$ cat src/rtl/proc_pkg.sv
// Shared constants and types for the proc_sequencer datapath slice:
// default datapath width, opcode values and the T0..T3 state encoding.
package proc_pkg;

  localparam int DATA_W_DEF = 16;

  localparam logic [2:0] OP_MV  = 3'b000;
  localparam logic [2:0] OP_MVI = 3'b001;
  localparam logic [2:0] OP_ADD = 3'b010;
  localparam logic [2:0] OP_SUB = 3'b011;

  typedef enum logic [1:0] {
    T0 = 2'd0,
    T1 = 2'd1,
    T2 = 2'd2,
    T3 = 2'd3
  } state_t;

  // Instruction register layout: III XXX YYY (opcode, dest Rx, source Ry).
  typedef struct packed {
    logic [2:0] op;
    logic [2:0] rx;
    logic [2:0] ry;
  } instr_t;

endpackage

$ cat src/rtl/regn.sv
// Plain DATA_W-bit register with load enable and asynchronous active-low
// clear; used for R0..R7, A and G.
module regn
  import proc_pkg::*;
#(
  parameter int DATA_W = DATA_W_DEF
) (
  input  logic              clk,
  input  logic              rst_n,
  input  logic              en,
  input  logic [DATA_W-1:0] d,
  output logic [DATA_W-1:0] q
);

  logic [DATA_W-1:0] data_d;
  logic [DATA_W-1:0] data_q;

  always_comb begin
    data_d = en ? d : data_q;
  end

  always_ff @(posedge clk or negedge rst_n) begin
    if (!rst_n) begin
      data_q <= '0;
    end else begin
      data_q <= data_d;
    end
  end

  assign q = data_q;

endmodule

$ cat src/rtl/proc_sequencer.sv
// Multi-cycle instruction sequencer (mv, mvi, add, optional sub) around an
// external ALU. Define PROC_SUB_EN to execute opcode 011 as subtract.
module proc_sequencer
  import proc_pkg::*;
#(
  parameter int DATA_W = DATA_W_DEF
) (
  input  logic              CLOCK_50,
  input  logic              Resetn,
  input  logic              Run,
  input  logic [DATA_W-1:0] DIN,
  input  logic [DATA_W-1:0] alu_result,
  output logic [DATA_W-1:0] alu_rx,
  output logic [DATA_W-1:0] alu_ry,
  output logic              alu_addsub,
  output logic [DATA_W-1:0] BusWires,
  output logic              Done
);

  state_t            state_q, state_d;
  instr_t            ir_q, ir_d;

  logic [7:0]        r_en;
  logic              a_en;
  logic              g_en;
  logic [DATA_W-1:0] r_q [8];
  logic [DATA_W-1:0] a_q;
  logic [DATA_W-1:0] g_q;
  logic [DATA_W-1:0] bus_val;
  logic              done_val;
  logic              addsub_val;
  logic              sub_op;
  logic              arith_op;

`ifdef PROC_SUB_EN
  assign sub_op = (ir_q.op == OP_SUB);
`else
  assign sub_op = 1'b0;
`endif

  assign arith_op = (ir_q.op == OP_ADD) || sub_op;

  // Control decode: next state, IR capture, bus source and write enables.
  always_comb begin
    state_d    = state_q;
    ir_d       = ir_q;
    bus_val    = '0;
    r_en       = '0;
    a_en       = 1'b0;
    g_en       = 1'b0;
    done_val   = 1'b0;
    addsub_val = 1'b0;
    unique case (state_q)
      T0: begin
        if (Run) begin
          ir_d    = instr_t'(DIN[8:0]);
          state_d = T1;
        end
      end
      T1: begin
        if (arith_op) begin
          bus_val = r_q[ir_q.rx];
          a_en    = 1'b1;
          state_d = T2;
        end else begin
          done_val = 1'b1;
          state_d  = T0;
          case (ir_q.op)
            OP_MV: begin
              bus_val        = r_q[ir_q.ry];
              r_en[ir_q.rx]  = 1'b1;
            end
            OP_MVI: begin
              bus_val        = DIN;
              r_en[ir_q.rx]  = 1'b1;
            end
            default: ;
          endcase
        end
      end
      T2: begin
        bus_val    = r_q[ir_q.ry];
        addsub_val = sub_op;
        g_en       = 1'b1;
        state_d    = T3;
      end
      T3: begin
        bus_val       = g_q;
        r_en[ir_q.rx] = 1'b1;
        done_val      = 1'b1;
        state_d       = T0;
      end
      default: state_d = T0;
    endcase
  end

  always_ff @(posedge CLOCK_50 or negedge Resetn) begin
    if (!Resetn) begin
      state_q <= T0;
      ir_q    <= '0;
    end else begin
      state_q <= state_d;
      ir_q    <= ir_d;
    end
  end

  for (genvar i = 0; i < 8; i++) begin : g_r
    regn #(.DATA_W(DATA_W)) u_r (
      .clk   (CLOCK_50),
      .rst_n (Resetn),
      .en    (r_en[i]),
      .d     (bus_val),
      .q     (r_q[i])
    );
  end

  regn #(.DATA_W(DATA_W)) u_a (
    .clk   (CLOCK_50),
    .rst_n (Resetn),
    .en    (a_en),
    .d     (bus_val),
    .q     (a_q)
  );

  // G captures the external ALU output, only during T2.
  regn #(.DATA_W(DATA_W)) u_g (
    .clk   (CLOCK_50),
    .rst_n (Resetn),
    .en    (g_en),
    .d     (alu_result),
    .q     (g_q)
  );

  assign BusWires   = bus_val;
  assign Done       = done_val;
  assign alu_addsub = addsub_val;
  assign alu_rx     = a_q;
  assign alu_ry     = bus_val;

endmodule
$ cat config.mk
export PLATFORM = asap7
export DESIGN_NAME = proc_sequencer
export DESIGN_NICKNAME = d
export VERILOG_FILES = /design/src/rtl/proc_pkg.sv /design/src/rtl/regn.sv /design/src/rtl/proc_sequencer.sv
export SDC_FILE = /design/constraint.sdc
export NUM_CORES = 1
export LEC_CHECK = 0
export BUFFER_PORTS_ARGS = -buffer_cell BUFx2_ASAP7_75t_R
export CAP_MARGIN = 25
export CORE_MARGIN = 1.2
export CORE_UTILIZATION = 45
export CORNER = BC
export DETAILED_ROUTE_END_ITERATION = 10
export PLACE_DENSITY_LB_ADDON = 0.15
export SYNTH_ARGS = -nofsm -noshare
export SYNTH_HDL_FRONTEND = slang
export SYNTH_SLANG_ARGS = --single-unit
$ cat constraint.sdc
# times in ps, capacitances in fF
create_clock -name CLOCK_50 -period 400 [get_ports CLOCK_50]
set_clock_uncertainty 20 [all_clocks]
set_input_delay 80 -clock CLOCK_50 [delete_from_list [all_inputs] [get_ports CLOCK_50]]
set_output_delay 80 -clock CLOCK_50 [all_outputs]
set_load 2 [all_outputs]
==> results of run 1 <==
==> cell families (layout without fill, tap and decap cells) <==
group	count (synthesis)	count (layout)	synth area share, %
AND/OR/NAND/NOR	414	414	23.0
flip-flops	171	171	39.6
buffers and inverters	231	325	9.53
AO/OA/AOI/OAI	401	401	27.8
other	2	172	0.0534
==> layout by cell type (no fill, tap or decap), drive strengths merged <==
master / instances
AOI22: 40
TIEHI: 171
OA21: 89
INV: 126
TIELO: 1
OAI21: 16
NOR3: 2
AO211: 4
DFFASRHQN: 171
OR2: 3
NAND3: 2
OR3: 30
OA211: 68
BUF: 199
AND5: 2
AOI211: 1
AO21: 120
OA22: 61
NOR2: 53
AND3: 2
OR4: 4
AO33: 2
NAND2: 249
AND2: 67
==> worst max-delay path: cells and delay by family, from the launching register on <==
family,cells,cell delay [ps]
flip-flops,1,58
AO/OA/AOI/OAI,3,53
AND/OR/NAND/NOR,2,49
buffers and inverters,2,45
==> layer usage <==
layer	vias to the layer above	track usage, %
M1	4394	-
M2	6964	25.9
M3	714	21.9
M4	64	2.56
M5	2	1.89
M6	0	0
M7	-	0
==> per-stage QoR <==
step / area [um2] / utilization [%] / total power [uW]
finish: 185 / 51.6 / 4560
global route: 185 / 51.6 / 4710
CTS: 183 / 50.8 / 4490
detailed placement: 175 / 48.8 / 3840
global placement: 175 / 48.8 / 3830
floorplan: 171 / - / 3570
==> final cells by class <==
class                      instances  area, um2  share of cell area [%]
multi-input combinational        815       83.3                    45.0
clock buffer                      25       4.86                    2.62
tap                              140       4.08                    2.20
timing repair buffer             174       14.8                    7.98
tie                              172       7.52                    4.06
clock inverter                     7      0.598                   0.323
inverter                         119       5.32                    2.87
sequential                       171       64.8                    35.0
==> flip-flops by register name, indices dropped and copies added, names as in the netlist <==
| signal | count |
|---|---|
| ir_q | 9 |
| u_g.q | 16 |
| state_q | 2 |
| g_r.u_r.q | 128 |
| u_a.q | 16 |
==> power groups by stage <==
stage | Sequential, uW | Combinational, uW | Clock, uW
global placement | 1390 | 2430 | 0
floorplan | 1330 | 2240 | 0
CTS | 1370 | 2510 | 614
detailed placement | 1400 | 2450 | 0
finish | 1360 | 2600 | 608
global route | 1370 | 2700 | 631
==> final timing paths <==
kind	slack [ps]	cells past startpoint	endpoint
setup / recovery	6	7	alu_ry[10]
hold / removal	2	1	u_a.q[15]
setup reg to reg	118	6	g_r[3].u_r.q[4]
hold reg to reg	22	1	g_r[0].u_r.q[0]
max in group asynchronous	237	2	g_r[5].u_r.q[1]
min in group CLOCK_50	6	2	u_g.q[0]
==> what timing repair did <==
item | in CTS | in global routing
setup buffers | 21 | 27
gates resized for setup | 3 | 4
setup endpoints to repair | 32 | 32
pin swaps | 13 | 7
cloned | 0 | 0
==> results_dict.tcl, run 1 <==
set metrics [dict create \
    clock_latency_ps 65 \
    pwr-share-comb_pct 57.0 \
    synth.most_common_cell "NAND2x1" \
    cts_buffers 17 \
    grt_pass1_wl_um 6100 \
    rsz0062_at_grt "no" \
    fp.dieW_um 21.5 \
    final.setup.worst_slack_ps 6.07 \
    whs_ps 2.11 \
    power_density_nw_per_um2 24600 \
    drc 0 \
    final_nets 1505 \
    first_global_vias 10641 \
    yosys-top-cells-area "DFFASRHQNx1 40%, NAND2x1 13%, AO21x1 6.4%, OA21x2 5.5%, OA22x2 5.4%" \
    p_leak_uw 0.103 \
    crit_chain "BUFx6f > AND2x2 > AO21x1 > AOI22x1 > OA211x2 > OR3x1 > BUFx2" \
    grt_start_max_net_pins 46 \
    ir_worst_vdd_mv 6.24 \
    period_minus_slack_ps 394 \
    h-tree-depth 4 \
    dp_hpwl_um 2620 \
    post-place-ws_ps 53.3 \
    grt_overflow 0 \
    synth-seq-area-share_pct 39.6 \
    syn_to_final_growth_pct 13.2 \
    max_freq_mhz 2540 \
    cts_tree "done" \
    vias 12138 \
    antennaDiodeCount 0 \
    syn-cell-area_um2 164 \
    rows 70 \
    critPathMaxFanout 45 \
    clk_pin_slew_ps 13 \
    finalMaxSlewViolations 0 \
    clkPwrFrac_pct 13.3 \
    drt_iter0_markers 246 \
    synth_top_flop_cell "DFFASRHQNx1" \
    routed-wl-m3_um 2050 \
    final-hold-violation-count 0 \
    synth_cell_types 36 \
    avgRoutedWirePerCell_um 2.55 \
    ant_nets 0 \
    p_sw_share_pct 40.0 \
    slowest_stage "DFFASRHQNx1" \
    crit_path_max_incr_delay_ps 58 \
    relSlewSlack_pct 45.6 \
    ys_async_sr_fraction_pct 100 \
    syn-mean-instance-area_um2 0.134 \
    placedCellCount 1543 \
    finalSetupViolations 0 \
    cts_root_buf "BUFx4" \
    fp.dieArea_um2 461 \
    nFillCells 1984 \
    instances_no_fill 1623 \
    drv_cap 0 \
    start_util_pct 45.6 \
    ys_warn_count 1 \
    cp.required_ps 300 \
    yosysTopAreaCell "DFFASRHQNx1" \
    r2r-start "ir_q[3]" \
    worst_slew_pin_slew_ps 174 \
    gp_congestion 0.562 \
    viasPerCell 7.48 \
    netlist.area_leader.share_pct 39.6 \
    track_usage_pct 10.7 \
    tns_ps 0 \
    synth_seq_cells 171 \
    synth_commonest_cells "249 x NAND2x1, 171 x DFFASRHQNx1, 119 x AO21x1" \
    clkSinkCount 171 \
    drtPass1Iterations 4 \
    ctsHoldBuffers 0 \
    fp.dieH_um 21.5 \
    outcome "finished clean" \
    cp-start-kind "register" \
    cp-end-kind "output pin" \
    highest_layer "M6" \
    hold_path.class "in -> async" \
    dr_wl_m4_um 398 \
    crit_type "reg -> out" \
    fin_crit_sh_pct 98.5 \
    netSwitchingPower_uw 1820 \
    cp_data_arrival_time_ps 294 \
    core_area_um2 359 \
    ios 85 \
    wl_m2_um 1620 \
    synthCells 1219 \
    pwr-share-seq_pct 29.7 \
    cts_max_path_buffers 2 \
    final_layout_size_suffix_gt1_share_pct 34.5 \
    power.internal_uw 2740 \
    crit_start "ir_q[0]" \
    totalWireLength_um 4140 \
    io_buffers 83 \
]
(Power assumes the default switching activity.)
==> run 2, diff against run 1 <==
--- a/constraint.sdc
+++ b/constraint.sdc
@@ -3,4 +3,4 @@
 set_clock_uncertainty 20 [all_clocks]
 set_input_delay 80 -clock CLOCK_50 [delete_from_list [all_inputs] [get_ports CLOCK_50]]
 set_output_delay 80 -clock CLOCK_50 [all_outputs]
-set_load 2 [all_outputs]
+set_load 0.5 [all_outputs]
==> results_dict.tcl, run 2 (synthesis results as in run 1) <==
set metrics [dict create \
    h-tree-depth 4 \
    worst_slew_pin_slew_ps 168 \
    final_util_pct 51.3 \
    m4_usage_pct 2.68 \
    instances_no_fill 1610 \
    core_area_um2 359 \
    io_buffers 83 \
    cts_max_path_buffers 2 \
    gp_congestion 0.559 \
    drtPass1Iterations 4 \
    vias 12116 \
    drt_iter0_markers 237 \
    track_usage_pct 10.5 \
    relSlewSlack_pct 47.4 \
    final-hold-violation-count 0 \
    seqCellArea_um2 64.8 \
    viasPerCell 7.53 \
    crit_path_max_incr_delay_ps 55 \
    final_nets 1492 \
    fp.dieH_um 21.5 \
    cp.required_ps 300 \
    grt_pass1_wl_um 6000 \
    fin_crit_sh_pct 97.7 \
    multi_input_area_um2 83.4 \
    finalSetupViolations 0 \
    first_global_vias 10585 \
    final_cell_mix "249 x NAND2x1, 171 x DFFASRHQNx1, 171 x TIEHIx1" \
    finalMaxSlewViolations 0 \
    layout_commonest_cell "NAND2x1" \
    final_layout_size_suffix_gt1_share_pct 33.9 \
    grt_start_max_net_pins 55 \
    rsz0062_at_grt "no" \
    tns_ps 0 \
    cts_tree "done" \
    fp.dieArea_um2 461 \
    cts_root_buf "BUFx4" \
    hold_path.class "in -> reg" \
    largest_reg_flops 128 \
    grt.m2_usage_pct 25.5 \
    start_util_pct 45.6 \
    avgRoutedWirePerCell_um 2.50 \
    ios 85 \
    m3_usage_pct 21.3 \
    clkSinkCount 171 \
    totalWireLength_um 4030 \
    drv_cap 0 \
    clk_pin_slew_ps 13 \
    grt_busiest_layer "M2" \
    p_leak_uw 0.102 \
    ir_worst_vdd_mv 5.55 \
    cp-end-kind "output pin" \
    max_freq_mhz 2560 \
    final_area_um2 184 \
    crit_type "reg -> out" \
    slowest_stage "DFFASRHQNx1" \
    ant_nets 0 \
    placed_cell_area_um2 175 \
    clock_latency_ps 66 \
    cp-start-kind "register" \
    outcome "finished clean" \
    drc 0 \
    grt_overflow 0 \
    rows 70 \
    period_minus_slack_ps 391 \
    placedCellCount 1538 \
    antennaDiodeCount 0 \
    cp_data_arrival_time_ps 291 \
    critPathMaxFanout 45 \
    crit_chain "BUFx6f > OA211x2 > AO21x1 > OA21x2 > OR3x1 > BUFx2" \
    cts_buffers 17 \
    syn_to_final_growth_pct 12.5 \
    power_density_nw_per_um2 24100 \
    dp_hpwl_um 2590 \
    fp.dieW_um 21.5 \
    nFillCells 1992 \
]
run 2: cell count changes in the layout (fill, tap and decap cells not counted), sizes merged:
cell	before	now
BUF	199	184
INV	126	127
OA211	68	69
run 2: path summary, 6_finish.rpt:
check,startpoint,end,slack (ps),depth (start not counted)
setup / recovery,ir_q[3],alu_ry[12],9,6
hold / removal,alu_result[8],u_g.q[8],7,2
setup reg to reg,ir_q[3],g_r[3].u_r.q[8],110,5
hold reg to reg,g_r[1].u_r.q[0],g_r[1].u_r.q[0],23,1
max in group asynchronous,Resetn,g_r[0].u_r.q[9],255,3
min in group asynchronous,Resetn,u_a.q[4],12,2
run 2: final cells by class:
type	count	area share, %
Sequential cell	171	35.2
Timing Repair Buffer	160	7.44
Clock buffer	24	2.51
Tap cell	140	2.22
Multi-Input combinational cell	816	45.3
Clock inverter	8	0.356
Tie cell	172	4.09
Inverter	119	2.89
run 2: critical path, delay by kind of cell (launching register included):
family,cells,cell delay [ps]
and+or+nand+nor,1,22
DFF,1,55
buffers and inverters,2,42
AOI/OAI and AO/OA,3,77
run 2: where the power goes:
| group | total, uW | switching [uW] | internal (uW) | leakage [uW] |
|---|---|---|---|---|
| Sequential | 1360 | 262 | 1090 | 0.0197 |
| Clock | 588 | 257 | 332 | 0.00483 |
| Combinational | 2500 | 1220 | 1270 | 0.0774 |
run 2: layer usage:
| metal | vias to the layer above | wire length, um |
|---|---|---|
| M5 | 0 | 57 |
| M2 | 6927 | 1570 |
| M3 | 759 | 1970 |
| M7 | - | 0 |
| M6 | 0 | 0 |
| M1 | 4371 | - |
| M4 | 59 | 433 |
run 2: through the flow:
stage / worst slack (ps) / total power, uW / hold WS [ps]
global route: 2.31 / 4590 / 2.40
detailed placement: 57.4 / 3760 / 22.3
finish: 9.34 / 4440 / 6.96
global placement: 60.8 / 3740 / 22.3
floorplan: 101 / 3500 / 19.7
CTS: 0.0946 / 4370 / 1.52
run 2: timing repair:
action                     in CTS  in global routing
setup endpoints to repair      30                 32
resized for setup               0                  6
cloned                          0                  1
hold buffers                    0                  1
setup buffers                   8                 30
pin swaps                       8                 16
hold endpoints to repair        0                  2
==> run 3, diff against run 2 <==
--- a/config.mk
+++ b/config.mk
@@ -5,7 +5,7 @@
 export SDC_FILE = /design/constraint.sdc
 export NUM_CORES = 1
 export LEC_CHECK = 0
-export BUFFER_PORTS_ARGS = -buffer_cell BUFx2_ASAP7_75t_R
+export BUFFER_PORTS_ARGS = -buffer_cell BUFx3_ASAP7_75t_R
 export CAP_MARGIN = 25
 export CORE_MARGIN = 1.2
 export CORE_UTILIZATION = 45
==> results_dict.tcl, run 3 (synthesis results as in run 1) <==
set metrics [dict create \
    cp.required_ps 300 \
    final_util_pct 51.5 \
    slowest_stage "DFFASRHQNx1" \
    crit_family "compound AO/OA/AOI/OAI gates" \
    cts_tree "done" \
    tns_ps 0 \
    fp.dieW_um 21.5 \
    critPathMaxFanout 42 \
    dp_hpwl_um 2580 \
    nFillCells 1974 \
    crit_start "ir_q[3]" \
    fp.dieArea_um2 461 \
    finalMaxSlewViolations 0 \
    avgRoutedWirePerCell_um 2.63 \
    fin_crit_sh_pct 99.1 \
    io_buffers 83 \
    final_cell_mix "249 x NAND2x1, 171 x DFFASRHQNx1, 171 x TIEHIx1" \
    final_area_um2 185 \
    cp_data_arrival_time_ps 296 \
    cts_max_path_buffers 2 \
    largest_reg_flops 128 \
    grt_overflow 0 \
    clock_latency_ps 66 \
    outcome "finished clean" \
    finalSetupViolations 0 \
    viasPerCell 7.58 \
    cp_num_buf_inv 2 \
    clk_pin_slew_ps 13 \
    cts_buffers 17 \
    grt_start_max_net_pins 85 \
    rows 70 \
    antennaDiodeCount 0 \
    drtPass1Iterations 4 \
    relSlewSlack_pct 44.5 \
    drt_iter0_markers 324 \
    max_freq_mhz 2520 \
    hold_path.class "in -> reg" \
    ant_nets 0 \
    final_nets 1487 \
    cp-start-kind "register" \
    track_usage_pct 10.7 \
    cts_root_buf "BUFx4" \
    final-hold-violation-count 0 \
    clkSinkCount 171 \
    r2r-start "ir_q[3]" \
    layout_commonest_cell "NAND2x1" \
    worst_slew_pin_slew_ps 177 \
    crit_chain "BUFx24 > OA211x2 > AO21x1 > OA21x2 > OR3x1 > BUFx3" \
    p_leak_uw 0.103 \
    vias 12170 \
    ios 85 \
    final_layout_size_suffix_gt1_share_pct 33.8 \
    syn_to_final_growth_pct 13.0 \
    core_area_um2 359 \
    ctsHoldBuffers 0 \
    drc 0 \
    ir_worst_vdd_mv 5.62 \
    crit_path_max_incr_delay_ps 55 \
    first_global_vias 10535 \
    gp_congestion 0.558 \
    power_density_nw_per_um2 24400 \
    period_minus_slack_ps 396 \
    fp.dieH_um 21.5 \
    hp-start "alu_result[14]" \
    grt_pass1_wl_um 6090 \
    cp-end-kind "output pin" \
    totalWireLength_um 4230 \
    start_util_pct 45.6 \
    h-tree-depth 4 \
    crit_type "reg -> out" \
    drv_cap 0 \
    placed_cell_area_um2 176 \
]
==> run 3: final timing paths <==
path	endpoint	slack (ps)	depth (start not counted)
min	u_g.q[14]	7	2
min reg2reg	g_r[2].u_r.q[0]	23	1
min in group asynchronous	u_a.q[3]	15	1
max reg2reg	g_r[2].u_r.q[9]	87	6
max in group asynchronous	g_r[7].u_r.q[13]	252	2
max	BusWires[10]	4	6
==> run 3: area by class of cell <==
type | count | area [um2] | share of cell area (%)
Clock inverter | 9 | 0.744 | 0.402
Tie cell | 172 | 7.52 | 4.07
Sequential cell | 171 | 64.8 | 35.0
Clock buffer | 23 | 4.27 | 2.31
Tap cell | 140 | 4.08 | 2.21
Inverter | 119 | 5.34 | 2.88
Multi-Input combinational cell | 815 | 83.2 | 45.0
Timing Repair Buffer | 156 | 15.1 | 8.15
==> run 3: metal layers <==
| layer | GRT usage [%] | wire length (um) |
|---|---|---|
| M7 | 0 | 0 |
| M6 | 0 | 1 |
| M5 | 1.81 | 58 |
| M4 | 2.64 | 388 |
| M3 | 22.0 | 2090 |
| M2 | 25.9 | 1680 |
==> run 3: report_power, final <==
group | leakage, uW | total [uW] | switching, uW | internal [uW]
combinational | 0.0792 | 2590 | 1260 | 1340
sequential | 0.0197 | 1350 | 257 | 1090
clock | 0.00452 | 567 | 261 | 305
==> run 3: repair_timing <==
action | CTS | global route
hold endpoints to repair | 0 | 0
setup buffers | 10 | 23
endpoints found under the setup margin | 32 | 30
gates cloned | 0 | 2
resized for setup | 1 | 7
pin swaps | 7 | 17
==> run 3: through the flow <==
step	hold slack, ps	total power (uW)	setup WS (ps)	instances
after floorplan	19.7	3500	101	1389
after global placement	21.9	3810	59.2	1538
after detailed placement	22.3	3820	56.9	1538
after CTS	2.70	4410	0.804	1580
after global routing	2.03	4650	-0.427	1605
final	6.61	4510	3.59	1605
